The PDK used here is ASAP7 with modified .lib files: the timing, capacitance and power values were changed, while the .lef, .gds and wire RC files are unchanged. All results below are for the modified .lib, and differ from what the original PDK gives.

File: src/rtl/mem_pkg.sv
// Shared definitions for the MIPS32 memory-access stage: memop encodings,
// FSM state encoding and byte-enable constants.
package mem_pkg;

    typedef enum logic [3:0] {
        MEMOP_NOP = 4'd0,
        MEMOP_LB  = 4'd1,
        MEMOP_LBU = 4'd2,
        MEMOP_LH  = 4'd3,
        MEMOP_LHU = 4'd4,
        MEMOP_LW  = 4'd5,
        MEMOP_SB  = 4'd6,
        MEMOP_SH  = 4'd7,
        MEMOP_SW  = 4'd8
    } memop_e;

    typedef enum logic [1:0] {
        ST_IDLE = 2'd0,
        ST_BUSY = 2'd1,
        ST_DONE = 2'd2
    } state_e;

    // Big-endian lanes: bit 3 of the byte enable covers data bits 31:24.
    localparam logic [3:0] BE_NONE    = 4'b0000;
    localparam logic [3:0] BE_BYTE0   = 4'b1000;
    localparam logic [3:0] BE_HI_HALF = 4'b1100;
    localparam logic [3:0] BE_LO_HALF = 4'b0011;
    localparam logic [3:0] BE_WORD    = 4'b1111;

    function automatic logic is_load(input logic [3:0] op);
        return (op == MEMOP_LB)  || (op == MEMOP_LBU) || (op == MEMOP_LH) ||
               (op == MEMOP_LHU) || (op == MEMOP_LW);
    endfunction

    function automatic logic is_store(input logic [3:0] op);
        return (op == MEMOP_SB) || (op == MEMOP_SH) || (op == MEMOP_SW);
    endfunction

endpackage

File: src/rtl/mem_load_ext.sv
// Load-data lane selection and sign/zero extension for the memory stage.
module mem_load_ext
    import mem_pkg::*;
(
    input  logic [3:0]  memop_i,
    input  logic [1:0]  addr_lo_i,
    input  logic [31:0] rdata_i,
    output logic [31:0] result_o
);

    logic [7:0]  byte_lane;
    logic [15:0] half_lane;

    always_comb begin
        case (addr_lo_i)
            2'd0:    byte_lane = rdata_i[31:24];
            2'd1:    byte_lane = rdata_i[23:16];
            2'd2:    byte_lane = rdata_i[15:8];
            default: byte_lane = rdata_i[7:0];
        endcase

        half_lane = addr_lo_i[1] ? rdata_i[15:0] : rdata_i[31:16];

        case (memop_i)
            MEMOP_LB:  result_o = {{24{byte_lane[7]}}, byte_lane};
            MEMOP_LBU: result_o = {24'd0, byte_lane};
            MEMOP_LH:  result_o = {{16{half_lane[15]}}, half_lane};
            MEMOP_LHU: result_o = {16'd0, half_lane};
            default:   result_o = rdata_i;
        endcase
    end

endmodule

File: src/rtl/mem_stage.sv
// MIPS32 memory-access stage: single-outstanding req/ack data bus, load
// extension and write-back forwarding. Optional macro: MEM_ALIGN_EXC_EN.
module mem_stage
    import mem_pkg::*;
(
    input  logic        clk,
    input  logic        rst,
    input  logic        flush,
    input  logic [3:0]  memop_i,
    input  logic [31:0] mem_addr_i,
    input  logic [31:0] store_data_i,
    input  logic        wreg_i,
    input  logic [4:0]  waddr_i,
    input  logic [31:0] wdata_i,
    input  logic [1:0]  whilo_i,
    input  logic [31:0] hi_i,
    input  logic [31:0] lo_i,
    input  logic        cp0_we_i,
    input  logic [4:0]  cp0_addr_i,
    output logic        bus_req_o,
    output logic        bus_we_o,
    output logic [31:0] bus_addr_o,
    output logic [3:0]  bus_sel_o,
    output logic [31:0] bus_wdata_o,
    input  logic [31:0] bus_rdata_i,
    input  logic        bus_ack_i,
    output logic        stallreq_o,
    output logic        wreg_o,
    output logic [4:0]  waddr_o,
    output logic [31:0] wdata_o,
    output logic [1:0]  whilo_o,
    output logic [31:0] hi_o,
    output logic [31:0] lo_o,
    output logic        cp0_we_o,
    output logic [4:0]  cp0_addr_o
`ifdef MEM_ALIGN_EXC_EN
   ,output logic        exc_adel_o,
    output logic        exc_ades_o,
    output logic [31:0] bad_vaddr_o
`endif
);

    state_e      state_q, state_d;
    logic        abort_q, abort_d;
    logic        bus_we_q, bus_we_d;
    logic [31:0] bus_addr_q, bus_addr_d;
    logic [3:0]  bus_sel_q, bus_sel_d;
    logic [31:0] bus_wdata_q, bus_wdata_d;
    logic [31:0] rdata_q, rdata_d;
    logic [3:0]  op_q, op_d;
    logic [1:0]  addr_lo_q, addr_lo_d;

    logic        op_load, op_store, accept, kill, in_idle, in_busy, in_done;
    logic [1:0]  addr_lo_eff;
    logic [3:0]  sel_req;
    logic [31:0] wdata_req;
    logic [31:0] load_result;
`ifdef MEM_ALIGN_EXC_EN
    logic        misaligned;
`endif

    mem_load_ext u_load_ext (
        .memop_i   (op_q),
        .addr_lo_i (addr_lo_q),
        .rdata_i   (rdata_q),
        .result_o  (load_result)
    );

    // Request decode: effective low address bits, lane enables, store data.
    always_comb begin
        op_load     = is_load(memop_i);
        op_store    = is_store(memop_i);
        in_idle     = (state_q == ST_IDLE);
        in_busy     = (state_q == ST_BUSY);
        in_done     = (state_q == ST_DONE);
        addr_lo_eff = mem_addr_i[1:0];
        sel_req     = BE_NONE;
        wdata_req   = store_data_i;
`ifdef MEM_ALIGN_EXC_EN
        misaligned  = 1'b0;
`endif
        case (memop_i)
            MEMOP_LB, MEMOP_LBU, MEMOP_SB: begin
                sel_req   = BE_BYTE0 >> addr_lo_eff;
                wdata_req = {4{store_data_i[7:0]}};
            end
            MEMOP_LH, MEMOP_LHU, MEMOP_SH: begin
`ifdef MEM_ALIGN_EXC_EN
                misaligned = mem_addr_i[0];
`endif
                addr_lo_eff = {mem_addr_i[1], 1'b0};
                sel_req     = mem_addr_i[1] ? BE_LO_HALF : BE_HI_HALF;
                wdata_req   = {2{store_data_i[15:0]}};
            end
            MEMOP_LW, MEMOP_SW: begin
`ifdef MEM_ALIGN_EXC_EN
                misaligned = |mem_addr_i[1:0];
`endif
                addr_lo_eff = 2'b00;
                sel_req     = BE_WORD;
            end
            default: ;
        endcase

`ifdef MEM_ALIGN_EXC_EN
        accept = in_idle & (op_load | op_store) & ~flush & ~misaligned;
`else
        accept = in_idle & (op_load | op_store) & ~flush;
`endif
    end

    always_ff @(posedge clk) begin
        if (rst) begin
            state_q     <= ST_IDLE;
            abort_q     <= 1'b0;
            bus_we_q    <= 1'b0;
            bus_addr_q  <= 32'd0;
            bus_sel_q   <= BE_NONE;
            bus_wdata_q <= 32'd0;
            rdata_q     <= 32'd0;
            op_q        <= MEMOP_NOP;
            addr_lo_q   <= 2'b00;
        end else begin
            state_q     <= state_d;
            abort_q     <= abort_d;
            bus_we_q    <= bus_we_d;
            bus_addr_q  <= bus_addr_d;
            bus_sel_q   <= bus_sel_d;
            bus_wdata_q <= bus_wdata_d;
            rdata_q     <= rdata_d;
            op_q        <= op_d;
            addr_lo_q   <= addr_lo_d;
        end
    end

    always_comb begin
        state_d     = state_q;
        abort_d     = abort_q;
        bus_we_d    = bus_we_q;
        bus_addr_d  = bus_addr_q;
        bus_sel_d   = bus_sel_q;
        bus_wdata_d = bus_wdata_q;
        rdata_d     = rdata_q;
        op_d        = op_q;
        addr_lo_d   = addr_lo_q;
        case (state_q)
            ST_IDLE: begin
                if (accept) begin
                    state_d     = ST_BUSY;
                    abort_d     = 1'b0;
                    bus_we_d    = op_store;
                    bus_addr_d  = {mem_addr_i[31:2], 2'b00};
                    bus_sel_d   = sel_req;
                    bus_wdata_d = wdata_req;
                    op_d        = memop_i;
                    addr_lo_d   = addr_lo_eff;
                end
            end
            ST_BUSY: begin
                // A flush cannot cut the handshake short; it only marks the
                // access so its data is dropped once the ack arrives.
                if (flush)
                    abort_d = 1'b1;
                if (bus_ack_i) begin
                    abort_d = 1'b0;
                    if (abort_q | flush) begin
                        state_d = ST_IDLE;
                    end else begin
                        state_d = ST_DONE;
                        rdata_d = bus_rdata_i;
                    end
                end
            end
            default: state_d = ST_IDLE;
        endcase
    end

    always_comb begin
        kill        = flush | abort_q;
        bus_req_o   = in_busy;
        bus_we_o    = bus_we_q;
        bus_addr_o  = bus_addr_q;
        bus_sel_o   = bus_sel_q;
        bus_wdata_o = bus_wdata_q;
        stallreq_o  = accept | in_busy;

        waddr_o    = waddr_i;
        hi_o       = hi_i;
        lo_o       = lo_i;
        cp0_addr_o = cp0_addr_i;
        wdata_o    = (in_done & is_load(op_q)) ? load_result : wdata_i;

        // Loads only reach MEM_WB in the cycle their data is ready.
        wreg_o   = (op_load & ~in_done) ? 1'b0 : wreg_i;
        whilo_o  = whilo_i;
        cp0_we_o = cp0_we_i;
        if (kill) begin
            wreg_o   = 1'b0;
            whilo_o  = 2'b00;
            cp0_we_o = 1'b0;
        end

`ifdef MEM_ALIGN_EXC_EN
        exc_adel_o  = in_idle & op_load & misaligned & ~flush;
        exc_ades_o  = in_idle & op_store & misaligned & ~flush;
        bad_vaddr_o = mem_addr_i;
`endif
    end

endmodule
File: config.mk
export PLATFORM = asap7
export DESIGN_NAME = mem_stage
export DESIGN_NICKNAME = d
export VERILOG_FILES = /design/src/rtl/mem_pkg.sv /design/src/rtl/mem_load_ext.sv /design/src/rtl/mem_stage.sv
export SDC_FILE = /design/constraint.sdc
export NUM_CORES = 1
export LEC_CHECK = 0
export BUFFER_PORTS_ARGS = -buffer_cell BUFx4_ASAP7_75t_R
export CORE_UTILIZATION = 48
export CORNER = TC
export CTS_BUF_LIST = BUFx8_ASAP7_75t_R BUFx16f_ASAP7_75t_R
export DETAILED_ROUTE_END_ITERATION = 8
export HOLD_SLACK_MARGIN = 6.0
export PLACE_DENSITY = 0.83
export SETUP_SLACK_MARGIN = 5.0
export SYNTH_ARGS = -nofsm -noshare
export SYNTH_HDL_FRONTEND = slang
export SYNTH_SLANG_ARGS = --single-unit
export TC_NLDM_LIB_FILES = /design/modified/asap7sc7p5t_AO_RVT_TT_nldm_211120.lib /design/modified/asap7sc7p5t_INVBUF_RVT_TT_nldm_220122.lib /design/modified/asap7sc7p5t_OA_RVT_TT_nldm_211120.lib /design/modified/asap7sc7p5t_SIMPLE_RVT_TT_nldm_211120.lib /design/modified/asap7sc7p5t_SEQ_RVT_TT_nldm_220123.lib
File: constraint.sdc
# times in ps, capacitances in fF
create_clock -name clk -period 510 [get_ports clk]
set_input_delay 0 -clock clk [delete_from_list [all_inputs] [get_ports clk]]
set_output_delay 0 -clock clk [all_outputs]
set_load 5 [all_outputs]
File: asap7_excerpts/config.mk
# From asap7/config.mk (excerpt)
# The design's config.mk overrides what is set with ?=.
export DONT_USE_CELLS          = *x1p*_ASAP7* *xp*_ASAP7*
export DONT_USE_CELLS          += SDF* ICG*
export IO_PLACER_H             ?= M4
export IO_PLACER_V             ?= M5
export MIN_ROUTING_LAYER       ?= M2
export MIN_CLK_ROUTING_LAYER   ?= M4
export MAX_ROUTING_LAYER       ?= M7
File: asap7_excerpts/tech.lef
# From asap7/lef/asap7_tech_1x_201209.lef (excerpt)
LAYER M2
  TYPE ROUTING ;
  DIRECTION HORIZONTAL ;
  WIDTH 0.018 ;
  PITCH 0.045 0.036 ;
END M2
LAYER M3
  TYPE ROUTING ;
  DIRECTION VERTICAL ;
  PITCH 0.036 ;
  WIDTH 0.018 ;
END M3
LAYER M4
  TYPE ROUTING ;
  DIRECTION HORIZONTAL ;
  PITCH 0.048 ;
  WIDTH 0.024 ;
END M4
LAYER M5
  TYPE ROUTING ;
  DIRECTION VERTICAL ;
  PITCH 0.048 ;
  WIDTH 0.024 ;
END M5
LAYER M6
  TYPE ROUTING ;
  DIRECTION HORIZONTAL ;
  PITCH 0.064 ;
  WIDTH 0.032 ;
END M6
LAYER M7
  TYPE ROUTING ;
  DIRECTION VERTICAL ;
  PITCH 0.064 ;
  WIDTH 0.032 ;
  TYPE ROUTING ;
  DIRECTION VERTICAL ;
END M7
# From asap7/lef/asap7sc7p5t_28_R_1x_220121a.lef (excerpt)
SITE asap7sc7p5t
  CLASS CORE ;
  SIZE 0.054 BY 0.270 ;
END asap7sc7p5t
File: asap7_excerpts/setRC.tcl
# From asap7/setRC.tcl (excerpt)
# kohm/um and fF/um, for estimates until the routed wires are extracted.
set_layer_rc -layer M2 -resistance 4.62311E-02 -capacitance 1.84542E-01
set_layer_rc -layer M3 -resistance 3.63251E-02 -capacitance 1.53955E-01
set_layer_rc -layer M4 -resistance 2.03083E-02 -capacitance 1.89434E-01
set_layer_rc -layer M5 -resistance 1.93005E-02 -capacitance 1.71593E-01
set_layer_rc -layer M6 -resistance 1.18619E-02 -capacitance 1.76146E-01
set_layer_rc -layer M7 -resistance 1.25311E-02 -capacitance 1.47030E-01
set_wire_rc -signal -resistance 3.23151E-02 -capacitance 1.73323E-01
set_wire_rc -clock -resistance 5.13971E-02 -capacitance 1.44549E-01
File: asap7_excerpts/modified/cells.lib
/* modified .lib (not the original values) */
/* Excerpt of the modified library that the flow read. Cells: for some kinds of gate, the type with
   the most instances after synthesis of the first run. Some cells of the worst setup path after
   layout of the first run are included. Delay tables are given for some arcs of that path, cut to
   the rows and columns near its slews and loads. Where several tables fit an arc's edges, the
   slowest sets its delay; tables that set no delay on this path are left out. The other tables are
   samples, cut to their first index points. Units and nominal conditions, the same in each file,
   are given once. Other cells, attributes and tables are omitted. */
/* /design/modified/asap7sc7p5t_AO_RVT_TT_nldm_211120.lib (modified) */
library (asap7sc7p5t_AO_RVT_TT_nldm_211120) {
  delay_model : table_lookup;
  capacitive_load_unit (1,ff);
  leakage_power_unit : "1pW";
  time_unit : "1ps";
  voltage_unit : "1V";
  nom_voltage : 0.7;
  lu_table_template (delay_template_7x7_x1) {
    variable_1 : input_net_transition;
    variable_2 : total_output_net_capacitance;
  }
  cell (AO21x1_ASAP7_75t_R) {
    area : 0.08748;
    leakage_power () {
      value : 269.359;
    }
    pin (Y) {
      direction : output;
      function : "(A1 * A2) + (B)";
      timing () {
        related_pin : "B";
        timing_sense : positive_unate;
        timing_type : combinational;
        when : "(!A1 * A2)";
        cell_fall (delay_template_7x7_x1) {
          index_1 ("5, 10");
          index_2 ("0.72, 1.44");
          values ( \
            "34.9608, 40.0868", \
            "37.0581, 42.1846" \
          );
        }
      }
    }
    pin (A1) {
      direction : input;
      capacitance : 0.617188;
      rise_capacitance : 0.617188;
      fall_capacitance : 0.607702;
    }
    pin (A2) {
      direction : input;
      capacitance : 0.632722;
      rise_capacitance : 0.632722;
      fall_capacitance : 0.632267;
    }
    pin (B) {
      direction : input;
      capacitance : 0.633518;
      rise_capacitance : 0.626606;
      fall_capacitance : 0.633518;
    }
  }
}
/* /design/modified/asap7sc7p5t_INVBUF_RVT_TT_nldm_220122.lib (modified) */
library (asap7sc7p5t_INVBUF_RVT_TT_nldm_211120) {
  lu_table_template (delay_template_7x7_x1) {
    variable_1 : input_net_transition;
    variable_2 : total_output_net_capacitance;
  }
  power_lut_template (power_template_7x7_x1) {
    variable_1 : input_transition_time;
    variable_2 : total_output_net_capacitance;
  }
  cell (BUFx2_ASAP7_75t_R) {
    area : 0.0729;
    leakage_power () {
      value : 371.079;
    }
    pin (Y) {
      direction : output;
      function : "A";
      internal_power () {
        related_pin : "A";
        rise_power (power_template_7x7_x1) {
          index_1 ("5, 10");
          index_2 ("1.44, 2.88");
          values ( \
            "0.168579, 0.176641", \
            "0.165044, 0.172436" \
          );
        }
      }
    }
    pin (A) {
      direction : input;
      capacitance : 0.614421;
      rise_capacitance : 0.614421;
      fall_capacitance : 0.614364;
    }
  }
  cell (BUFx4_ASAP7_75t_R) {
    area : 0.10206;
    pin (Y) {
      direction : output;
      function : "A";
      timing () {
        related_pin : "A";
        timing_sense : positive_unate;
        timing_type : combinational;
        cell_rise (delay_template_7x7_x1) {
          index_1 ("10, 20");
          index_2 ("2.88, 5.76, 11.52");
          values ( \
            "40.9082, 47.3366, 57.694", \
            "46.6531, 52.7845, 63.2707" \
          );
        }
      }
    }
    pin (A) {
      direction : input;
      capacitance : 0.619564;
      rise_capacitance : 0.619564;
      fall_capacitance : 0.619383;
    }
  }
  cell (INVx1_ASAP7_75t_R) {
    area : 0.04374;
    leakage_power () {
      value : 75.715;
    }
    pin (Y) {
      direction : output;
      function : "!A";
      timing () {
        related_pin : "A";
        timing_sense : negative_unate;
        timing_type : combinational;
        cell_rise (delay_template_7x7_x1) {
          index_1 ("5, 10, 20");
          index_2 ("0.72, 1.44");
          values ( \
            "7.39065, 10.5301", \
            "9.30832, 12.429", \
            "12.4047, 16.3374" \
          );
        }
      }
    }
    pin (A) {
      direction : input;
      capacitance : 0.650924;
      rise_capacitance : 0.650924;
      fall_capacitance : 0.650629;
    }
  }
}
/* /design/modified/asap7sc7p5t_OA_RVT_TT_nldm_211120.lib (modified) */
library (asap7sc7p5t_OA_RVT_TT_nldm_211120) {
  lu_table_template (delay_template_7x7_x1) {
    variable_1 : input_net_transition;
    variable_2 : total_output_net_capacitance;
  }
  power_lut_template (power_template_7x7_x1) {
    variable_1 : input_transition_time;
    variable_2 : total_output_net_capacitance;
  }
  cell (OA211x2_ASAP7_75t_R) {
    area : 0.11664;
    leakage_power () {
      value : 337.49;
    }
    pin (Y) {
      direction : output;
      function : "(A1 * B * C) + (A2 * B * C)";
      internal_power () {
        related_pin : "C";
        when : "(!A1 * A2 * B)";
        rise_power (power_template_7x7_x1) {
          index_1 ("5, 10");
          index_2 ("1.44, 2.88, 5.76");
          values ( \
            "0.173328, 0.179022, 0.186296", \
            "0.171513, 0.177335, 0.185108" \
          );
        }
      }
    }
    pin (A1) {
      direction : input;
      capacitance : 0.42464;
      rise_capacitance : 0.420317;
      fall_capacitance : 0.42464;
    }
    pin (A2) {
      direction : input;
      capacitance : 0.44971;
      rise_capacitance : 0.449486;
      fall_capacitance : 0.44971;
    }
    pin (B) {
      direction : input;
      capacitance : 0.342616;
      rise_capacitance : 0.342616;
      fall_capacitance : 0.337168;
    }
    pin (C) {
      direction : input;
      capacitance : 0.351875;
      rise_capacitance : 0.351875;
      fall_capacitance : 0.344395;
    }
  }
  cell (OA22x2_ASAP7_75t_R) {
    area : 0.1458;
    pin (Y) {
      direction : output;
      function : "(A1 * B1) + (A1 * B2) + (A2 * B1) + (A2 * B2)";
      timing () {
        related_pin : "B1";
        timing_sense : positive_unate;
        timing_type : combinational;
        when : "(A1 * !A2 * !B2)";
        cell_rise (delay_template_7x7_x1) {
          index_1 ("40, 80");
          index_2 ("1.44, 2.88, 5.76");
          values ( \
            "32.7867, 36.8153, 43.7352", \
            "39.7845, 43.9137, 50.9415" \
          );
        }
      }
    }
    pin (A1) {
      direction : input;
      capacitance : 0.476094;
      rise_capacitance : 0.470302;
      fall_capacitance : 0.476094;
    }
    pin (A2) {
      direction : input;
      capacitance : 0.509701;
      rise_capacitance : 0.509701;
      fall_capacitance : 0.509191;
    }
    pin (B1) {
      direction : input;
      capacitance : 0.435132;
      rise_capacitance : 0.435063;
      fall_capacitance : 0.435132;
    }
    pin (B2) {
      direction : input;
      capacitance : 0.482553;
      rise_capacitance : 0.482553;
      fall_capacitance : 0.476639;
    }
  }
}
/* /design/modified/asap7sc7p5t_SIMPLE_RVT_TT_nldm_211120.lib (modified) */
library (asap7sc7p5t_SIMPLE_RVT_TT_nldm_211120) {
  lu_table_template (delay_template_7x7_x1) {
    variable_1 : input_net_transition;
    variable_2 : total_output_net_capacitance;
  }
  cell (AND2x2_ASAP7_75t_R) {
    area : 0.08748;
    leakage_power () {
      value : 426.89;
    }
    pin (Y) {
      direction : output;
      function : "(A * B)";
      timing () {
        related_pin : "A";
        timing_sense : positive_unate;
        timing_type : combinational;
        cell_fall (delay_template_7x7_x1) {
          index_1 ("40, 80");
          index_2 ("1.44, 2.88, 5.76");
          values ( \
            "31.419, 34.5565, 39.7788", \
            "41.1694, 44.5384, 50.0173" \
          );
        }
      }
    }
    pin (A) {
      direction : input;
      capacitance : 0.546158;
      rise_capacitance : 0.546158;
      fall_capacitance : 0.531216;
    }
    pin (B) {
      direction : input;
      capacitance : 0.594744;
      rise_capacitance : 0.594408;
      fall_capacitance : 0.594744;
    }
  }
  cell (NAND2x1_ASAP7_75t_R) {
    area : 0.08748;
    leakage_power () {
      value : 165.136;
    }
    pin (Y) {
      direction : output;
      function : "(!A) + (!B)";
    }
    pin (A) {
      direction : input;
      capacitance : 0.910968;
      rise_capacitance : 0.910968;
      fall_capacitance : 0.877653;
    }
    pin (B) {
      direction : input;
      capacitance : 0.911105;
      rise_capacitance : 0.909736;
      fall_capacitance : 0.911105;
    }
  }
  cell (NAND3x2_ASAP7_75t_R) {
    area : 0.2916;
    pin (Y) {
      direction : output;
      function : "(!A) + (!B) + (!C)";
      timing () {
        related_pin : "C";
        timing_sense : negative_unate;
        timing_type : combinational;
        cell_rise (delay_template_7x7_x1) {
          index_1 ("20, 40, 80");
          index_2 ("2.88, 5.76");
          values ( \
            "35.0015, 44.3152", \
            "46.501, 55.8641", \
            "63.816, 76.3871" \
          );
        }
      }
    }
    pin (A) {
      direction : input;
      capacitance : 2.43233;
      rise_capacitance : 2.42479;
      fall_capacitance : 2.43233;
    }
    pin (B) {
      direction : input;
      capacitance : 2.37762;
      rise_capacitance : 2.37762;
      fall_capacitance : 2.28396;
    }
    pin (C) {
      direction : input;
      capacitance : 2.1939;
      rise_capacitance : 2.1939;
      fall_capacitance : 2.0863;
    }
  }
  cell (NOR2x1_ASAP7_75t_R) {
    area : 0.08748;
    leakage_power () {
      value : 183.821;
    }
    pin (Y) {
      direction : output;
      function : "(!A * !B)";
      timing () {
        related_pin : "A";
        timing_sense : negative_unate;
        timing_type : combinational;
        cell_rise (delay_template_7x7_x1) {
          index_1 ("5, 10");
          index_2 ("0.72, 1.44");
          values ( \
            "11.8701, 15.4584", \
            "13.7931, 17.4097" \
          );
        }
      }
    }
    pin (A) {
      direction : input;
      capacitance : 0.791074;
      rise_capacitance : 0.761357;
      fall_capacitance : 0.791074;
    }
    pin (B) {
      direction : input;
      capacitance : 0.803572;
      rise_capacitance : 0.803572;
      fall_capacitance : 0.801621;
    }
  }
  cell (OR2x2_ASAP7_75t_R) {
    area : 0.08748;
    leakage_power () {
      value : 271.837;
    }
    pin (Y) {
      direction : output;
      function : "(A) + (B)";
    }
    pin (A) {
      direction : input;
      capacitance : 0.430709;
      rise_capacitance : 0.421139;
      fall_capacitance : 0.430709;
    }
    pin (B) {
      direction : input;
      capacitance : 0.442649;
      rise_capacitance : 0.442649;
      fall_capacitance : 0.441625;
    }
  }
  cell (OR5x2_ASAP7_75t_R) {
    area : 0.13122;
    pin (Y) {
      direction : output;
      function : "(A) + (B) + (C) + (D) + (E)";
      timing () {
        related_pin : "A";
        timing_sense : positive_unate;
        timing_type : combinational;
        cell_fall (delay_template_7x7_x1) {
          index_1 ("20, 40");
          index_2 ("2.88, 5.76, 11.52, 23.04");
          values ( \
            "86.2257, 98.9026, 119.126, 153.025", \
            "93.8718, 106.555, 126.725, 160.66" \
          );
        }
      }
    }
    pin (A) {
      direction : input;
      capacitance : 0.439539;
      rise_capacitance : 0.439539;
      fall_capacitance : 0.437717;
    }
    pin (B) {
      direction : input;
      capacitance : 0.399056;
      rise_capacitance : 0.389207;
      fall_capacitance : 0.399056;
    }
    pin (C) {
      direction : input;
      capacitance : 0.397489;
      rise_capacitance : 0.387467;
      fall_capacitance : 0.397489;
    }
    pin (D) {
      direction : input;
      capacitance : 0.398779;
      rise_capacitance : 0.388075;
      fall_capacitance : 0.398779;
    }
    pin (E) {
      direction : input;
      capacitance : 0.430264;
      rise_capacitance : 0.418798;
      fall_capacitance : 0.430264;
    }
  }
  cell (TIELOx1_ASAP7_75t_R) {
    area : 0.04374;
    leakage_power () {
      value : 2.84761;
    }
    pin (L) {
      direction : output;
      function : "0";
    }
  }
  cell (XOR2x2_ASAP7_75t_R) {
    area : 0.16038;
    leakage_power () {
      value : 447.482;
    }
    pin (Y) {
      direction : output;
      function : "(A * !B) + (!A * B)";
      timing () {
        related_pin : "A";
        timing_sense : positive_unate;
        timing_type : combinational;
        when : "!B";
        cell_rise (delay_template_7x7_x1) {
          index_1 ("5, 10, 20");
          index_2 ("1.44, 2.88");
          values ( \
            "22.3974, 26.1959", \
            "23.5703, 27.3662", \
            "25.7451, 29.5233" \
          );
        }
      }
    }
    pin (A) {
      direction : input;
      capacitance : 1.0958;
      rise_capacitance : 0.998585;
      fall_capacitance : 1.0958;
    }
    pin (B) {
      direction : input;
      capacitance : 1.15672;
      rise_capacitance : 1.15672;
      fall_capacitance : 1.14756;
    }
  }
}
/* /design/modified/asap7sc7p5t_SEQ_RVT_TT_nldm_220123.lib (modified) */
library (asap7sc7p5t_SEQ_RVT_TT_nldm_220123) {
  lu_table_template (delay_template_7x7) {
    variable_1 : input_net_transition;
    variable_2 : total_output_net_capacitance;
  }
  power_lut_template (passive_power_template_7x1) {
    variable_1 : input_transition_time;
  }
  cell (DFFHQNx1_ASAP7_75t_R) {
    area : 0.2916;
    leakage_power () {
      value : 418.121;
    }
    pin (QN) {
      direction : output;
      function : "IQN";
      timing () {
        related_pin : "CLK";
        timing_sense : non_unate;
        timing_type : rising_edge;
        cell_fall (delay_template_7x7) {
          index_1 ("10, 20, 40");
          index_2 ("2.88, 5.76, 11.52");
          values ( \
            "58.2558, 70.1854, 89.9868", \
            "61.3961, 73.3287, 93.1371", \
            "66.7988, 78.7334, 98.5565" \
          );
        }
      }
    }
    pin (CLK) {
      direction : input;
      capacitance : 0.498473;
      rise_capacitance : 0.49819;
      fall_capacitance : 0.498473;
      internal_power () {
        when : "(!D * !QN)";
        fall_power (passive_power_template_7x1) {
          index_1 ("5, 10");
          values ( \
            "0.80911, 0.804271" \
          );
        }
      }
    }
    pin (D) {
      direction : input;
      capacitance : 0.586763;
      rise_capacitance : 0.586763;
      fall_capacitance : 0.583491;
    }
    ff (IQN,IQNN) {
      clocked_on : "CLK";
      next_state : "!D";
    }
  }
}
Results with the modified .lib:
Word level (Yosys, flattened, before mapping)

Index checks and enable logic that the tools add are counted.

Bits in registers: 108
Latch bits: 0
Bits in writable memories: 0
Bits in read-only memories: 0
Input port bits: 214
Output and inout bits: 181
Memories: 0

$add $sub $neg: 0
Multipliers: 0
Divide/modulo/power cells: 0
Order comparisons: 0
Equal/unequal tests: 20
Shift-type cells: 1
Muxes and demuxes: 20
Bitwise gates (word level): 10
Reduce and logical (&&, ||, !) cells: 20

Operators with widths:

| operator                                                          | number |
|---|---|
| 32-bit case mux with 4 select lines                               | 1 |
| 32-bit case mux with 2 select lines                               | 1 |
| 32-bit two-way mux                                                | 1 |
| 4-bit by 3-bit == test with 1-bit output, second input constant   | 6 |
| 8-bit case mux with 3 select lines                                | 1 |
| 4-bit by 2-bit == test with 1-bit output, second input constant   | 4 |
| 16-bit two-way mux                                                | 1 |
| 4-bit case mux with 3 select lines                                | 1 |
| 1-bit logical OR                                                  | 10 |
| 4-bit by 1-bit == test with 1-bit output, second input constant   | 2 |
| 2-bit two-way mux                                                 | 4 |
| 2-bit case mux with 2 select lines                                | 2 |
| 1-bit two-way mux                                                 | 6 |
| 3-bit AND reduction                                               | 2 |
| 3-bit OR reduction                                                | 2 |
| 1-bit AND                                                         | 4 |
| 2-bit by 1-bit == test with 1-bit output, second input constant   | 2 |
| 2-bit == test, second input constant                              | 2 |
| 4-bit == test, second input constant                              | 1 |
| 2-bit zero test                                                   | 2 |
| 4-bit two-way mux                                                 | 1 |
| 2-bit != test, second input constant                              | 2 |
| 2-bit AND reduction                                               | 2 |
| 4-bit by 2-bit >> shifter with 4-bit output, first input constant | 1 |
| 6 further kinds                                                   | 10 |

Depth between registers and ports, before layout

Gate-level depths: netlist of the first run.

Depth in word-level cells: 10
Mapped depth: 9
Gate-level depth less buffers: 5

Modules after synthesis

A second synthesis of the first run with hierarchy kept.

Cells, all modules: 911
Area total of the unflattened synthesis: 100.821 um^2

Modules (own cells, without submodules):

| module       | times used | cells an instance | area each (um^2) |
|---|---|---|---|
| mem_stage    | 1          | 794               | 89.186 |
| mem_load_ext | 1          | 117               | 11.635 |

Least setup slack after synthesis of the first run

Ideal clock, no wire load.

Path type: register to output
From: register op_q[2]
To: output port wdata_o[14]
Arrival time: 394.0 ps
Slack: 116.0 ps
Stages on the path, launching flop included: 7
Path through: DFFHQNx1 INVx1 AND4x1 AOI21x1 BUFx2 AOI22x1 AOI22x1

Cells in the longest elaborated chain, start to end: 7
Elaborated cells between the ends (all ways): 12
Classes of those cells: eq/ne: 5; mux: 2; bitwise: 1; reduce/logical: 4

Ends and longest elaborated chain:

| item                                                                                                        | line                              | source |
|---|---|---|
| start, declared                                                                                             | mem_stage.sv:50                   | `logic [3:0] op_q, op_d;` |
| start signal, assigned                                                                                      | mem_stage.sv:131                  | `op_q <= op_d;` |
| 4-bit by 1-bit == test with 1-bit output / 4-bit by 2-bit == test with 1-bit output (equally long branches) | mem_pkg.sv:31, mem_load_ext.sv:24 |  |
| 1-bit logical OR (3 in series)                                                                              | mem_pkg.sv:31                     | `return (op == MEMOP_LB) \|\| (op == MEMOP_LBU) \|\| (op == MEMOP_LH) \|\|` |
| 1-bit logical OR                                                                                            | mem_pkg.sv:32                     | `(op == MEMOP_LHU) \|\| (op == MEMOP_LW);` |
| 1-bit AND                                                                                                   | mem_stage.sv:191                  | `wdata_o = (in_done & is_load(op_q)) ? load_result : wdata_i;` |
| 32-bit two-way mux (*)                                                                                      | mem_stage.sv:191                  |  |
| end, declared                                                                                               | mem_stage.sv:30                   | `output logic [31:0] wdata_o,` |

Mark *: on every way between the ends. The rest lies on a longest branch, timed or not.

Worst setup path after layout of the first run

From: register addr_lo_q[1]
To: output port wdata_o[22]

Cells in the longest elaborated chain, start to end: 4
Elaborated cells between the ends (all ways): 7
Classes of those cells: eq/ne: 2; mux: 4; reduce/logical: 1

Ends and longest elaborated chain:

| item                                        | line               | source |
|---|---|---|
| start, declared                             | mem_stage.sv:51    | `logic [1:0] addr_lo_q, addr_lo_d;` |
| start signal, assigned                      | mem_stage.sv:132   | `addr_lo_q <= addr_lo_d;` |
| 2-bit == test, or another cell as far along | mem_load_ext.sv:15 | `case (addr_lo_i)` |
| 8-bit case mux with 3 select lines          | mem_load_ext.sv:15 |  |
| 32-bit case mux with 4 select lines (*)     | mem_load_ext.sv:24 | `case (memop_i)` |
| 32-bit two-way mux (*)                      | mem_stage.sv:191   |  |

Marks and branches as above.

Cells and area after synthesis of the first run, for the excerpt's cell types

Instances and area:

| cell             | number | total area (um^2) |
|---|---|---|
| BUFx2            | 194    | 14.143 |
| DFFHQNx1         | 108    | 31.493 |
| INVx1            | 107    | 4.680 |
| AO21x1           | 106    | 9.273 |
| OA211x2          | 105    | 12.247 |
| NAND2x1          | 58     | 5.074 |
| OA22x2           | 28     | 4.082 |
| AND2x2           | 25     | 2.187 |
| NOR2x1           | 16     | 1.400 |
| OR2x2            | 8      | 0.700 |
| XOR2x2           | 2      | 0.321 |
| TIELOx1          | 1      | 0.044 |
| other types (23) | 131    | 14.944 |
| total            | 889    | 100.587 |

Worst setup path after layout of the first run, arc by arc

Loads are pin plus wire capacitance. Wire resistance can move a delay away from a plain table lookup.

Path type: register to output
Launch clock arrival: 99.1 ps

Arcs:

| cell     | timing arc | edge in and out | input wire delay (ps) | input transition (ps) | load (fF) | cell delay (ps) | arrival at the output (ps) |
|---|---|---|---|---|---|---|---|
| DFFHQNx1 | CLK -> QN  | rise -> fall    | 0.0                   | 35.0                  | 4.83      | 73.3            | 172.4 |
| AND2x2   | A -> Y     | fall -> fall    | 0.1                   | 47.9                  | 0.82      | 32.0            | 204.5 |
| AO21x1   | B -> Y     | fall -> fall    | 0.1                   | 9.0                   | 1.37      | 41.2            | 245.7 |
| OR5x2    | A -> Y     | fall -> fall    | 0.1                   | 25.1                  | 6.78      | 103.8           | 349.7 |
| NAND3x2  | C -> Y     | fall -> rise    | 0.9                   | 64.0                  | 4.60      | 63.4            | 414.0 |
| OA22x2   | B1 -> Y    | rise -> rise    | 0.8                   | 66.7                  | 0.82      | 35.7            | 450.5 |
| BUFx4    | A -> Y     | rise -> rise    | 0.1                   | 11.2                  | 5.34      | 46.7            | 497.3 |

Arrival time: 498.0 ps
Required time: 510.0 ps
Slack: 12.0 ps

Results with the modified .lib:
==> results of run 1 <==
power by group through the flow:
stage | registers (mW) | clock network [mW] | logic [mW]
after global placement | 0.410 | 0 | 0.211
after CTS | 0.395 | 0.174 | 0.247
after floorplan | 0.408 | 0 | 0.190
final | 0.395 | 0.174 | 0.273
after detailed placement | 0.410 | 0 | 0.212
after global routing | 0.395 | 0.181 | 0.282
placed cells by master (no fill, tap or decap), types with 3 or more instances in the layout:
cell type  count
OR3x1          7
OA211x2      105
NAND2x1       58
AND3x1        10
OA21x2        21
BUFx6f         8
DFFHQNx1     106
OAI21x1        5
BUFx2        267
AND4x1         6
AO21x1       105
OA22x2        28
AND2x2        25
INVx1        104
BUFx3         10
BUFx4        243
BUFx8          9
NOR2x1        15
AO32x1         3
AOI22x1       10
AO22x1         8
AOI221x1       4
AO221x1        5
OR2x2          7
worst max-delay path by stage:
stage             endpoint  slack, ps  depth (start not counted)
3_3_place_gp   wdata_o[15]         41                          6
2_1_floorplan  wdata_o[14]        116                          6
6_report       wdata_o[22]         12                          6
5_1_grt        wdata_o[19]       -0.4                          6
4_1_cts        wdata_o[18]          8                          6
3_5_place_dp   wdata_o[15]         42                          6
kinds of logic after synthesis:
family	Yosys count	share of synthesized area, %
AOI/OAI and AO/OA	301	33.5
buffers and inverters	341	22.7
and+or+nand+nor	135	12.0
xor gates and xnor gates	3	0.478
other	1	0.0435
DFF	108	31.3
layer usage:
layer  vias to the layer above  track usage (%)
M2                        4584             24.6
M3                         823             22.9
M7                           -                0
M5                           2             3.46
M6                           0            0.591
M4                         229             6.00
M1                        3466                -
repair_timing:
item,CTS,global route
setup buffers,2,8
pin swaps,3,2
endpoints found under the setup margin,32,27
gates resized for setup,8,9
hold buffers,208,58
endpoints found under the hold margin,182,58
gates cloned,1,2
area by class of cell:
cell class	instances	area, um2
repair buffers	530	46.5
multi-input cells	441	47.0
fillers	954	70.6
clock inverters	7	1.15
tie cells	2	0.0875
flip-flops and latches	108	31.5
clock buffers	9	1.57
well taps	106	3.09
inverters	107	4.74
synth_stat cells, types with 10 or more instances:
cell / instances / area (um2)
AND2x2: 25 / 2.19
AND3x1: 10 / 0.875
AO21x1: 106 / 9.27
AOI22x1: 10 / 1.46
BUFx2: 194 / 14.1
BUFx3: 33 / 2.89
DFFHQNx1: 108 / 31.5
INVx1: 107 / 4.68
NAND2x1: 58 / 5.07
NOR2x1: 16 / 1.40
OA211x2: 105 / 12.2
OA21x2: 21 / 2.14
OA22x2: 28 / 4.08
metrics by stage:
stage,std cells,TNS (ps)
3_5_place_dp,1015,0
3_3_place_gp,1015,0
5_1_grt,1310,-1.36
4_1_cts,1242,0
6_report,1310,0
2_1_floorplan,890,0
state kept, by name (all words and copies together), names as in the netlist, 2 cells and up:
| register | count |
|---|---|
| bus_sel_o | 4 |
| op_q | 4 |
| addr_lo_q | 2 |
| bus_wdata_o | 32 |
| bus_addr_o | 30 |
| rdata_q | 32 |
| state_q | 2 |
worst max-delay path, stage by stage, from the launching register on:
cell and delay, ps:
DFFHQNx1 73, AND2x2 32, AO21x1 41, OR5x2 104, NAND3x2 63, OA22x2 36, BUFx4 47
==> summary.txt, run 1 <==
Run status
  – Status: finished clean

Place
  – Buffers on Ports: 244
  – DPL Wire Length: between 1.5 and 2 mm
  – Post-Place Setup Slack: ~42 ps
  – Cell Area, Placed: ~110 um2
  – GPL Wtd Cong: about 0.57

Cells and area
  – Core Util, Final: between 60% and 70%
  – Fin nets: roughly 1400
  – Post-route cell area: ~140 um2
  – Antenna Cells: 0
  – Share of cells above drive strength 1: 62.1%
  – Synthesis-to-layout area growth: 34.9%

Drt
  – Total wire length: approximately 2.9 mm
  – Wire length on M3: between 1 and 1.5 mm
  – Drc violations: 0
  – Initial DRC Count: 283
  – WL per Instance: roughly 2.2 um
  – M4 Wirelength: roughly 460 um
  – Vias/cell: 6.95
  – Drt first pass iters: 4
  – ANT nets after route: 0
  – Via count: between 9000 and 10000
  – M2 WL: roughly 900 um

Setup path
  – Crit path required time: between 500 and 600 ps
  – WP data arrival: around 500 ps
  – Critical path origin: addr_lo_q[1]
  – Critical Path Source Type: flip-flop
  – Worst R2R Start: state_q[1]
  – CP Capture Type: output pin
  – Worst-case reg-to-reg path depth: 5
  – CP Class: reg2out
  – Worst-path maximum fanout: 5
  – Worst R2R Setup Slack: around 120 ps
  – RR Endpoint: rdata_q[7]

Logic synthesis
  – #FFs+latches synth: around 110
  – Post-synth top flop: DFFHQNx1
  – Synth unique cells: 35
  – Synth Instances: 889
  – Async SR Flop Fraction: 0%
  – Syn avg cell area: between 0.1 and 0.15 um2
  – Seq/Total Area, Yosys: 31.3%
  – YS warnings: 1
  – Mapped Area: 101 um2

Pwr
  – Switching share of power: between 20% and 30%
  – Sequential power share: 46.9%
  – Total design power: 0.841 mW
  – Clock power share: 20.6%
  – Power Dens Cells: between 6000 and 7000 nW/um2
  – Net switching power figure: 0.252 mW
  – Comb power frac: roughly a third
  – Worst VDD drop: about 2.2 mV
  – Pint: 0.588 mW
  – Leakage: about 300 nW

Clocking
  – Root buffer cell: BUFx8
  – Clk buf depth: 2
  – CTS tree: built
  – H-tree level count: 3
  – Sink Count: around 110
  – Clk slew on worst S/H paths: between 30 and 40 ps
  – CTS Buf Count: 9
  – Worst-Skew Late Latency: slightly above 100 ps

Worst hold path
  – Worst Hold Class: in2reg
  – Hold path endpoint: bus_addr_o[31]
  – Hold Startpoint: mem_addr_i[31]
  – Hold path cells: 4

Floorplanning
  – Die Ht: between 15 and 20 um
  – Initial Util: between 40% and 50%
  – Die Width: ~16 um
  – Rows: 53
  – Core area: just over 200 um2
  – Die area: ~270 um2
  – I/O pin total: approximately 400

STA
  – # setup viols final: 0
  – Headroom to the max-slew limit: between 15 and 20%
  – Max Fclk: around 2 GHz
  – PnR worst setup slack: between 10 and 15 ps
  – Max-slew violation count: 0
  – Setup Skew: a little under 9 ps
  – Final hold viol count: 0
  – RSZ-0062 raised after global routing: yes
  – Tmin final: 498 ps
  – WHS: 10.4 ps
  – Worst-Margin Slew: 267 ps
  – Final worst-path cycle share: 97.7%

GRT
  – Global-route usage over all layers: 11.7%
  – Congestion Overflow GR: 0
  – Largest net degree at the start of global routing: 90
  – First-pass GRT wire length: between 4 and 5 mm
  – Vias in the first global route: ~8300

Job
  – Max-cap viol count: 0
(Power assumes the default switching activity.)
==> run 2, diff against run 1 <==
--- a/config.mk
+++ b/config.mk
@@ -6,9 +6,11 @@
 export NUM_CORES = 1
 export LEC_CHECK = 0
 export BUFFER_PORTS_ARGS = -buffer_cell BUFx4_ASAP7_75t_R
+export CORE_ASPECT_RATIO = 0.5
 export CORE_UTILIZATION = 48
 export CORNER = TC
 export CTS_BUF_LIST = BUFx8_ASAP7_75t_R BUFx16f_ASAP7_75t_R
+export CTS_CLUSTER_SIZE = 30
 export DETAILED_ROUTE_END_ITERATION = 8
 export HOLD_SLACK_MARGIN = 6.0
 export PLACE_DENSITY = 0.83
Results with the modified .lib:
==> summary.txt, run 2 (same netlist as run 1, synthesis figures left out) <==
STA
  – Headroom to the max-slew limit: 41.4% (was 16.6%)
  – Setup Skew: 6.30 ps (was 8.77 ps)
  – Tmin final: 495 ps (was 498 ps)
  – Max Fclk: 2.02 GHz (was 2.01 GHz)
  – Final worst-path cycle share: 97.0% (was 97.7%)
  – Max-slew violation count: 0 (unchanged)
  – Final setup TNS: 0 ps (unchanged)
  – Final hold viol count: 0 (unchanged)
  – # setup viols final: 0 (unchanged)
  – PnR worst setup slack: 15.5 ps (was 12.0 ps)
  – RSZ-0062 raised after global routing: yes (unchanged)
  – WHS: 13.0 ps (was 10.4 ps)
  – Worst-Margin Slew: 188 ps (was 267 ps)

Drt
  – Wire length on M3: 1.46 mm (was 1.35 mm)
  – M4 Wirelength: 386 um (was 456 um)
  – Via count: 9227 (was 9104)
  – ANT nets after route: 0 (unchanged)
  – Total wire length: 3.03 mm (was 2.88 mm)
  – Initial DRC Count: 209 (was 283)
  – Drc violations: 0 (unchanged)
  – WL per Instance: 2.38 um (was 2.20 um)
  – M2 WL: 999 um (was 900 um)
  – Drt first pass iters: 4 (unchanged)
  – Vias/cell: 7.25 (was 6.95)

Setup path
  – Worst path depth: 6 (unchanged)
  – WP data arrival: 495 ps (was 498 ps)
  – Worst-case reg-to-reg path depth: 5 (unchanged)
  – Crit path required time: 510 ps (about the same)
  – Worst R2R Start: state_q[1] (unchanged)
  – CP Capture Type: output pin (unchanged)
  – Critical-path cell list: NOR2x1 -> OR4x1 -> OR2x6 -> BUFx3 -> AOI22x1 -> BUFx4 (was AND2x2 -> AO21x1 -> OR5x2 -> NAND3x2 -> OA22x2 -> BUFx4)
  – Sum of buffers and inverters on the critical path: 2 (was 1)
  – CP Class: reg2out (unchanged)
  – Critical path origin: op_q[1] (was addr_lo_q[1])
  – Slowest cell on crit path: OR4x1 (was OR5x2)
  – Crit path to: wdata_o[14] (was wdata_o[22])
  – Slowest stage delay, CP: 79 ps (was 104 ps)
  – Crit path max-delay family: simple AND/OR/NAND/NOR gates (unchanged)
  – Worst R2R Setup Slack: 124 ps (about the same)
  – Worst-path maximum fanout: 11 (was 5)
  – Critical Path Source Type: flip-flop (unchanged)
  – RR Endpoint: rdata_q[27] (was rdata_q[7])

Worst hold path
  – Worst Hold Class: in2reg (unchanged)
  – Hold path cells: 4 (unchanged)

Clocking
  – Sink Count: 108 (unchanged)
  – Clk slew on worst S/H paths: 33 ps (was 37 ps)
  – H-tree level count: 3 (unchanged)
  – Clk buf depth: 2 (unchanged)
  – CTS Buf Count: 9 (unchanged)
  – Worst-Skew Late Latency: 99 ps (was 101 ps)
  – CTS tree: built (unchanged)
  – Root buffer cell: BUFx8 (unchanged)

Cells and area
  – Filler Cell Count: 920 (was 954)
  – Synthesis-to-layout area growth: 33.3% (was 34.9%)
  – Share of cells above drive strength 1: 62.1% (about the same)
  – Post-route cell area: 134 um2 (was 136 um2)
  – Core Util, Final: 65.7% (was 65.8%)
  – Commonest non-fill, non-tap cell in the layout: BUFx2 (unchanged)
  – Antenna Cells: 0 (unchanged)
  – Fin nets: 1408 (was 1413)
  – Most frequent cells in the layout: 266 x BUFx2, 243 x BUFx4, 106 x DFFHQNx1 (was 267 x BUFx2, 243 x BUFx4, 106 x DFFHQNx1)

Pwr
  – Clock power share: 20.2% (was 20.6%)
  – Switching share of power: 28.8% (was 30.0%)
  – Sequential power share: 47.3% (was 46.9%)
  – Comb power frac: 32.5% (was 32.4%)
  – Leakage: 305 nW (was 306 nW)
  – Power Dens Cells: 6230 nW/um2 (was 6200 nW/um2)
  – Pint: 0.594 mW (was 0.588 mW)
  – Net switching power figure: 0.240 mW (was 0.252 mW)
  – Worst VDD drop: 2.12 mV (was 2.23 mV)

Floorplanning
  – Initial Util: 49.3% (was 48.8%)
  – Die Ht: 12.2 um (was 16.5 um)
  – Die area: 275 um2 (was 271 um2)
  – Die Width: 22.5 um (was 16.5 um)
  – Rows: 37 (was 53)
  – Core area: 204 um2 (was 206 um2)
  – I/O pin total: 395 (unchanged)

Run status
  – Status: finished clean (unchanged)

Place
  – Cell Area, Placed: 111 um2 (was 112 um2)
  – Post-Place Setup Slack: 52.3 ps (was 42.2 ps)
  – GPL Wtd Cong: 0.546 (was 0.573)
  – Buffers on Ports: 244 (unchanged)
  – DPL Wire Length: 1.85 mm (was 1.76 mm)

GRT
  – Vias in the first global route: 8590 (was 8349)
  – Global-route usage over all layers: 12.1% (was 11.7%)
  – First-pass GRT wire length: 4.26 mm (was 4.10 mm)
  – Largest net degree at the start of global routing: 69 (was 90)
  – Congestion Overflow GR: 0 (unchanged)

Job
  – Max-cap viol count: 0 (unchanged)
run 2: changes by cell type in the layout (fill, tap and decap cells not counted), sizes merged:
cell	change
INV	-1
CKINVDC	-1
NAND3	-1
BUF	-2
run 2: worst min-delay path, delay by kind of cell:
family | cells | cell delay, ps
AOI/OAI and AO/OA | 1 | 33
buffers and inverters | 3 | 96
run 2: how the worst min path moves through the flow:
stage	startpoint	end	slack, ps
floorplan	mem_addr_i[1]	addr_lo_q[1]	25
global placement	cp0_addr_i[1]	cp0_addr_o[1]	0.1
detailed placement	cp0_addr_i[1]	cp0_addr_o[1]	0.1
CTS	lo_i[12]	lo_o[12]	0.1
global route	mem_addr_i[8]	bus_addr_o[8]	7
finish	mem_addr_i[8]	bus_addr_o[8]	13
run 2: cell type report:
| cell class | instances | area [um2] | area share, % |
|---|---|---|---|
| multi-input cells | 440 | 46.8 | 35.0 |
| clock buffers | 11 | 1.92 | 1.44 |
| well taps | 74 | 2.16 | 1.61 |
| tie cells | 2 | 0.0875 | 0.0653 |
| flip-flops and latches | 108 | 31.5 | 23.5 |
| repair buffers | 526 | 46.1 | 34.4 |
| inverters | 107 | 4.74 | 3.54 |
| clock inverters | 5 | 0.612 | 0.457 |
run 2: power by group through the flow:
stage | registers, mW | logic (mW) | clock network [mW]
global route | 0.396 | 0.280 | 0.177
finish | 0.395 | 0.271 | 0.168
detailed placement | 0.410 | 0.213 | 0
CTS | 0.395 | 0.244 | 0.170
global placement | 0.410 | 0.212 | 0
floorplan | 0.408 | 0.190 | 0
run 2: timing repair:
action	4_1_cts	5_1_grt
pin swaps	4	2
hold buffers	201	64
setup buffers	2	5
gates resized for setup	10	8
endpoints found under the setup margin	32	30
cloned	1	2
hold endpoints to repair	182	64
run 2: stage by stage:
step / total power, mW / cells
detailed placement: 0.623 / 982
floorplan: 0.597 / 890
global placement: 0.622 / 982
finish: 0.835 / 1273
CTS: 0.809 / 1202
global route: 0.853 / 1273
run 2: metal layers:
layer / global-route usage [%] / part of all wire [%] / vias to the layer above
M6: 0.291 / 0 / 0
M3: 25.3 / 48 / 850
M2: 24.6 / 33 / 4694
M7: 0 / 0 / -
M5: 4.78 / 6.0 / 0
M4: 4.10 / 13 / 228
M1: - / - / 3455
==> run 3, diff against run 2 <==
--- a/config.mk
+++ b/config.mk
@@ -5,15 +5,15 @@
 export SDC_FILE = /design/constraint.sdc
 export NUM_CORES = 1
 export LEC_CHECK = 0
-export BUFFER_PORTS_ARGS = -buffer_cell BUFx4_ASAP7_75t_R
 export CORE_ASPECT_RATIO = 0.5
-export CORE_UTILIZATION = 48
+export CORE_UTILIZATION = 55
 export CORNER = TC
 export CTS_BUF_LIST = BUFx8_ASAP7_75t_R BUFx16f_ASAP7_75t_R
 export CTS_CLUSTER_SIZE = 30
 export DETAILED_ROUTE_END_ITERATION = 8
+export DONT_BUFFER_PORTS = 1
 export HOLD_SLACK_MARGIN = 6.0
-export PLACE_DENSITY = 0.83
+export PLACE_DENSITY = 0.73
 export SETUP_SLACK_MARGIN = 5.0
 export SYNTH_ARGS = -nofsm -noshare
 export SYNTH_HDL_FRONTEND = slang
Results with the modified .lib:
==> summary.txt, run 3 (same netlist as run 1, synthesis figures left out) <==
Setup path
  – Critical Path Source Type: flip-flop (unchanged)
  – WP data arrival: 492 ps (was 495 ps)
  – Worst R2R Setup Slack: 93 ps (was 124 ps)
  – Critical-path cell list: INVx1 -> AND4x1 -> AO21x1 -> NOR2x1 -> OA22x2 (was NOR2x1 -> OR4x1 -> OR2x6 -> BUFx3 -> AOI22x1 -> BUFx4)
  – Sum of buffers and inverters on the critical path: 1 (was 2)
  – Worst-path maximum fanout: 13 (was 11)
  – Crit path required time: 510 ps (about the same)
  – CP Capture Type: output pin (unchanged)
  – Slowest stage delay, CP: 124 ps (was 79 ps)
  – Slowest cell on crit path: AO21x1 (was OR4x1)
  – CP Class: reg2out (unchanged)
  – Crit path max-delay family: compound AO/OA/AOI/OAI gates (was simple AND/OR/NAND/NOR gates)

Clocking
  – CTS Buf Count: 9 (unchanged)
  – CTS tree: built (unchanged)
  – Clk slew on worst S/H paths: 34 ps (was 33 ps)
  – H-tree level count: 3 (unchanged)
  – Sink Count: 108 (unchanged)
  – Worst-Skew Late Latency: 101 ps (was 99 ps)
  – Clk buf depth: 2 (unchanged)
  – Root buffer cell: BUFx8 (unchanged)

STA
  – Max-slew violation count: 0 (unchanged)
  – Setup Skew: 8.64 ps (was 6.30 ps)
  – Final worst-path cycle share: 96.4% (was 97.0%)
  – Tmin final: 492 ps (was 495 ps)
  – RSZ-0062 raised after global routing: no (was yes)
  – # setup viols final: 0 (unchanged)
  – Max Fclk: 2.03 GHz (was 2.02 GHz)
  – Final hold viol count: 30 (was 0)
  – WHS: -27.1 ps (was 13.0 ps)
  – Final setup TNS: 0 ps (unchanged)
  – Worst-Margin Slew: 211 ps (was 188 ps)
  – Headroom to the max-slew limit: 34.1% (was 41.4%)

Pwr
  – Total design power: 0.764 mW (was 0.835 mW)
  – Worst VDD drop: 2.23 mV (was 2.12 mV)
  – Leakage: 235 nW (was 305 nW)
  – Power Dens Cells: 6760 nW/um2 (was 6230 nW/um2)

Place
  – DPL Wire Length: 1.64 mm (was 1.85 mm)
  – GPL Wtd Cong: 0.557 (was 0.546)
  – Dpl cells: 736 (was 982)
  – Buffers on Ports: 0 (was 244)
  – Cell Area, Placed: 85.7 um2 (was 111 um2)

Worst hold path
  – Worst Hold Class: in2reg (unchanged)

Drt
  – Vias/cell: 7.63 (was 7.25)
  – ANT nets after route: 0 (unchanged)
  – Drt first pass iters: 4 (unchanged)
  – Total wire length: 2.60 mm (was 3.03 mm)
  – Initial DRC Count: 190 (was 209)
  – WL per Instance: 2.39 um (was 2.38 um)
  – Via count: 8294 (was 9227)
  – Drc violations: 0 (unchanged)

Cells and area
  – Most frequent cells in the layout: 334 x BUFx2, 107 x DFFHQNx1, 106 x INVx1, 106 x AO21x1, 105 x OA211x2 (was 266 x BUFx2, 243 x BUFx4, 106 x DFFHQNx1)
  – Synthesis-to-layout area growth: 12.2% (was 33.3%)
  – Antenna Cells: 0 (unchanged)
  – Commonest non-fill, non-tap cell in the layout: BUFx2 (unchanged)
  – Fin nets: 1227 (was 1408)
  – Cell Count, Final, Fillers Out: 1087 (was 1273)
  – Share of cells above drive strength 1: 54.8% (was 62.1%)
  – Post-route cell area: 113 um2 (was 134 um2)

GRT
  – Vias in the first global route: 7104 (was 8590)
  – Largest net degree at the start of global routing: 69 (unchanged)
  – Congestion Overflow GR: 0 (unchanged)
  – First-pass GRT wire length: 3.54 mm (was 4.26 mm)
  – Global-route usage over all layers: 11.3% (was 12.1%)

Job
  – Max-cap viol count: 0 (unchanged)

Floorplanning
  – Core area: 180 um2 (was 204 um2)
  – Initial Util: 55.8% (was 49.3%)
  – Die area: 244 um2 (was 275 um2)
  – Die Width: 21.1 um (was 22.5 um)
  – Rows: 35 (was 37)
  – I/O pin total: 395 (unchanged)
  – Die Ht: 11.6 um (was 12.2 um)

Run status
  – Status: complete, but fails checks (was finished clean)
  – Failing checks: hold timing
## run 3: timing repair
| item | in CTS | in global routing |
|---|---|---|
| hold buffers | 152 | 182 |
| setup buffers | 2 | 0 |
| hold endpoints to repair | 182 | 178 |
| resized for setup | 3 | 1 |
| endpoints found under the setup margin | 30 | 5 |
## run 3: where the power goes
part           switching, mW  total, mW  leakage [nW]  internal [mW]
sequential           0.00988      0.395          44.0          0.385
clock                 0.0944      0.164          7.25         0.0693
combinational          0.112      0.205           184         0.0931
## run 3: final timing paths
| check | start | to | depth (start not counted) |
|---|---|---|---|
| worst max-delay path | op_q[2] | wdata_o[18] | 5 |
| worst min-delay path | bus_rdata_i[2] | rdata_q[2] | 3 |
| worst min register to register | bus_we_o | bus_we_o | 2 |
| worst max register to register | state_q[1] | bus_wdata_o[11] | 7 |
## run 3: metrics by stage
stage / setup slack (ps) / hold slack (ps) / util, %
6_report: 18.2 / -27.1 / 62.7
5_1_grt: 4.82 / -30.6 / 62.7
3_3_place_gp: 81.1 / 0.103 / 47.6
4_1_cts: 12.7 / -86.1 / 55.3
2_1_floorplan: 116 / 24.7 / -
3_5_place_dp: 66.8 / 0.103 / 47.6
## run 3: layout make-up
type	count	area (um2)
Sequential cell	108	31.5
Fill cell	887	67.3
Clock inverter	5	0.656
Tie cell	2	0.0875
Tap cell	70	2.04
Timing Repair Buffer	346	25.7
Clock buffer	10	1.75
Inverter	107	4.69
Multi-Input combinational cell	439	46.5
## run 3: worst min-delay path: stages
cell     delay, ps
BUFx2           24
OA211x2         33
BUFx2           31
## run 3: layer usage
metal | routed length, um | vias up | global-route usage (%)
M1 | - | 3090 | -
M6 | 0 | 0 | 0.0249
M3 | 1300 | 702 | 23.5
M4 | 299 | 311 | 5.75
M5 | 198 | 2 | 5.20
M7 | 0 | - | 0
M2 | 798 | 4189 | 20.7
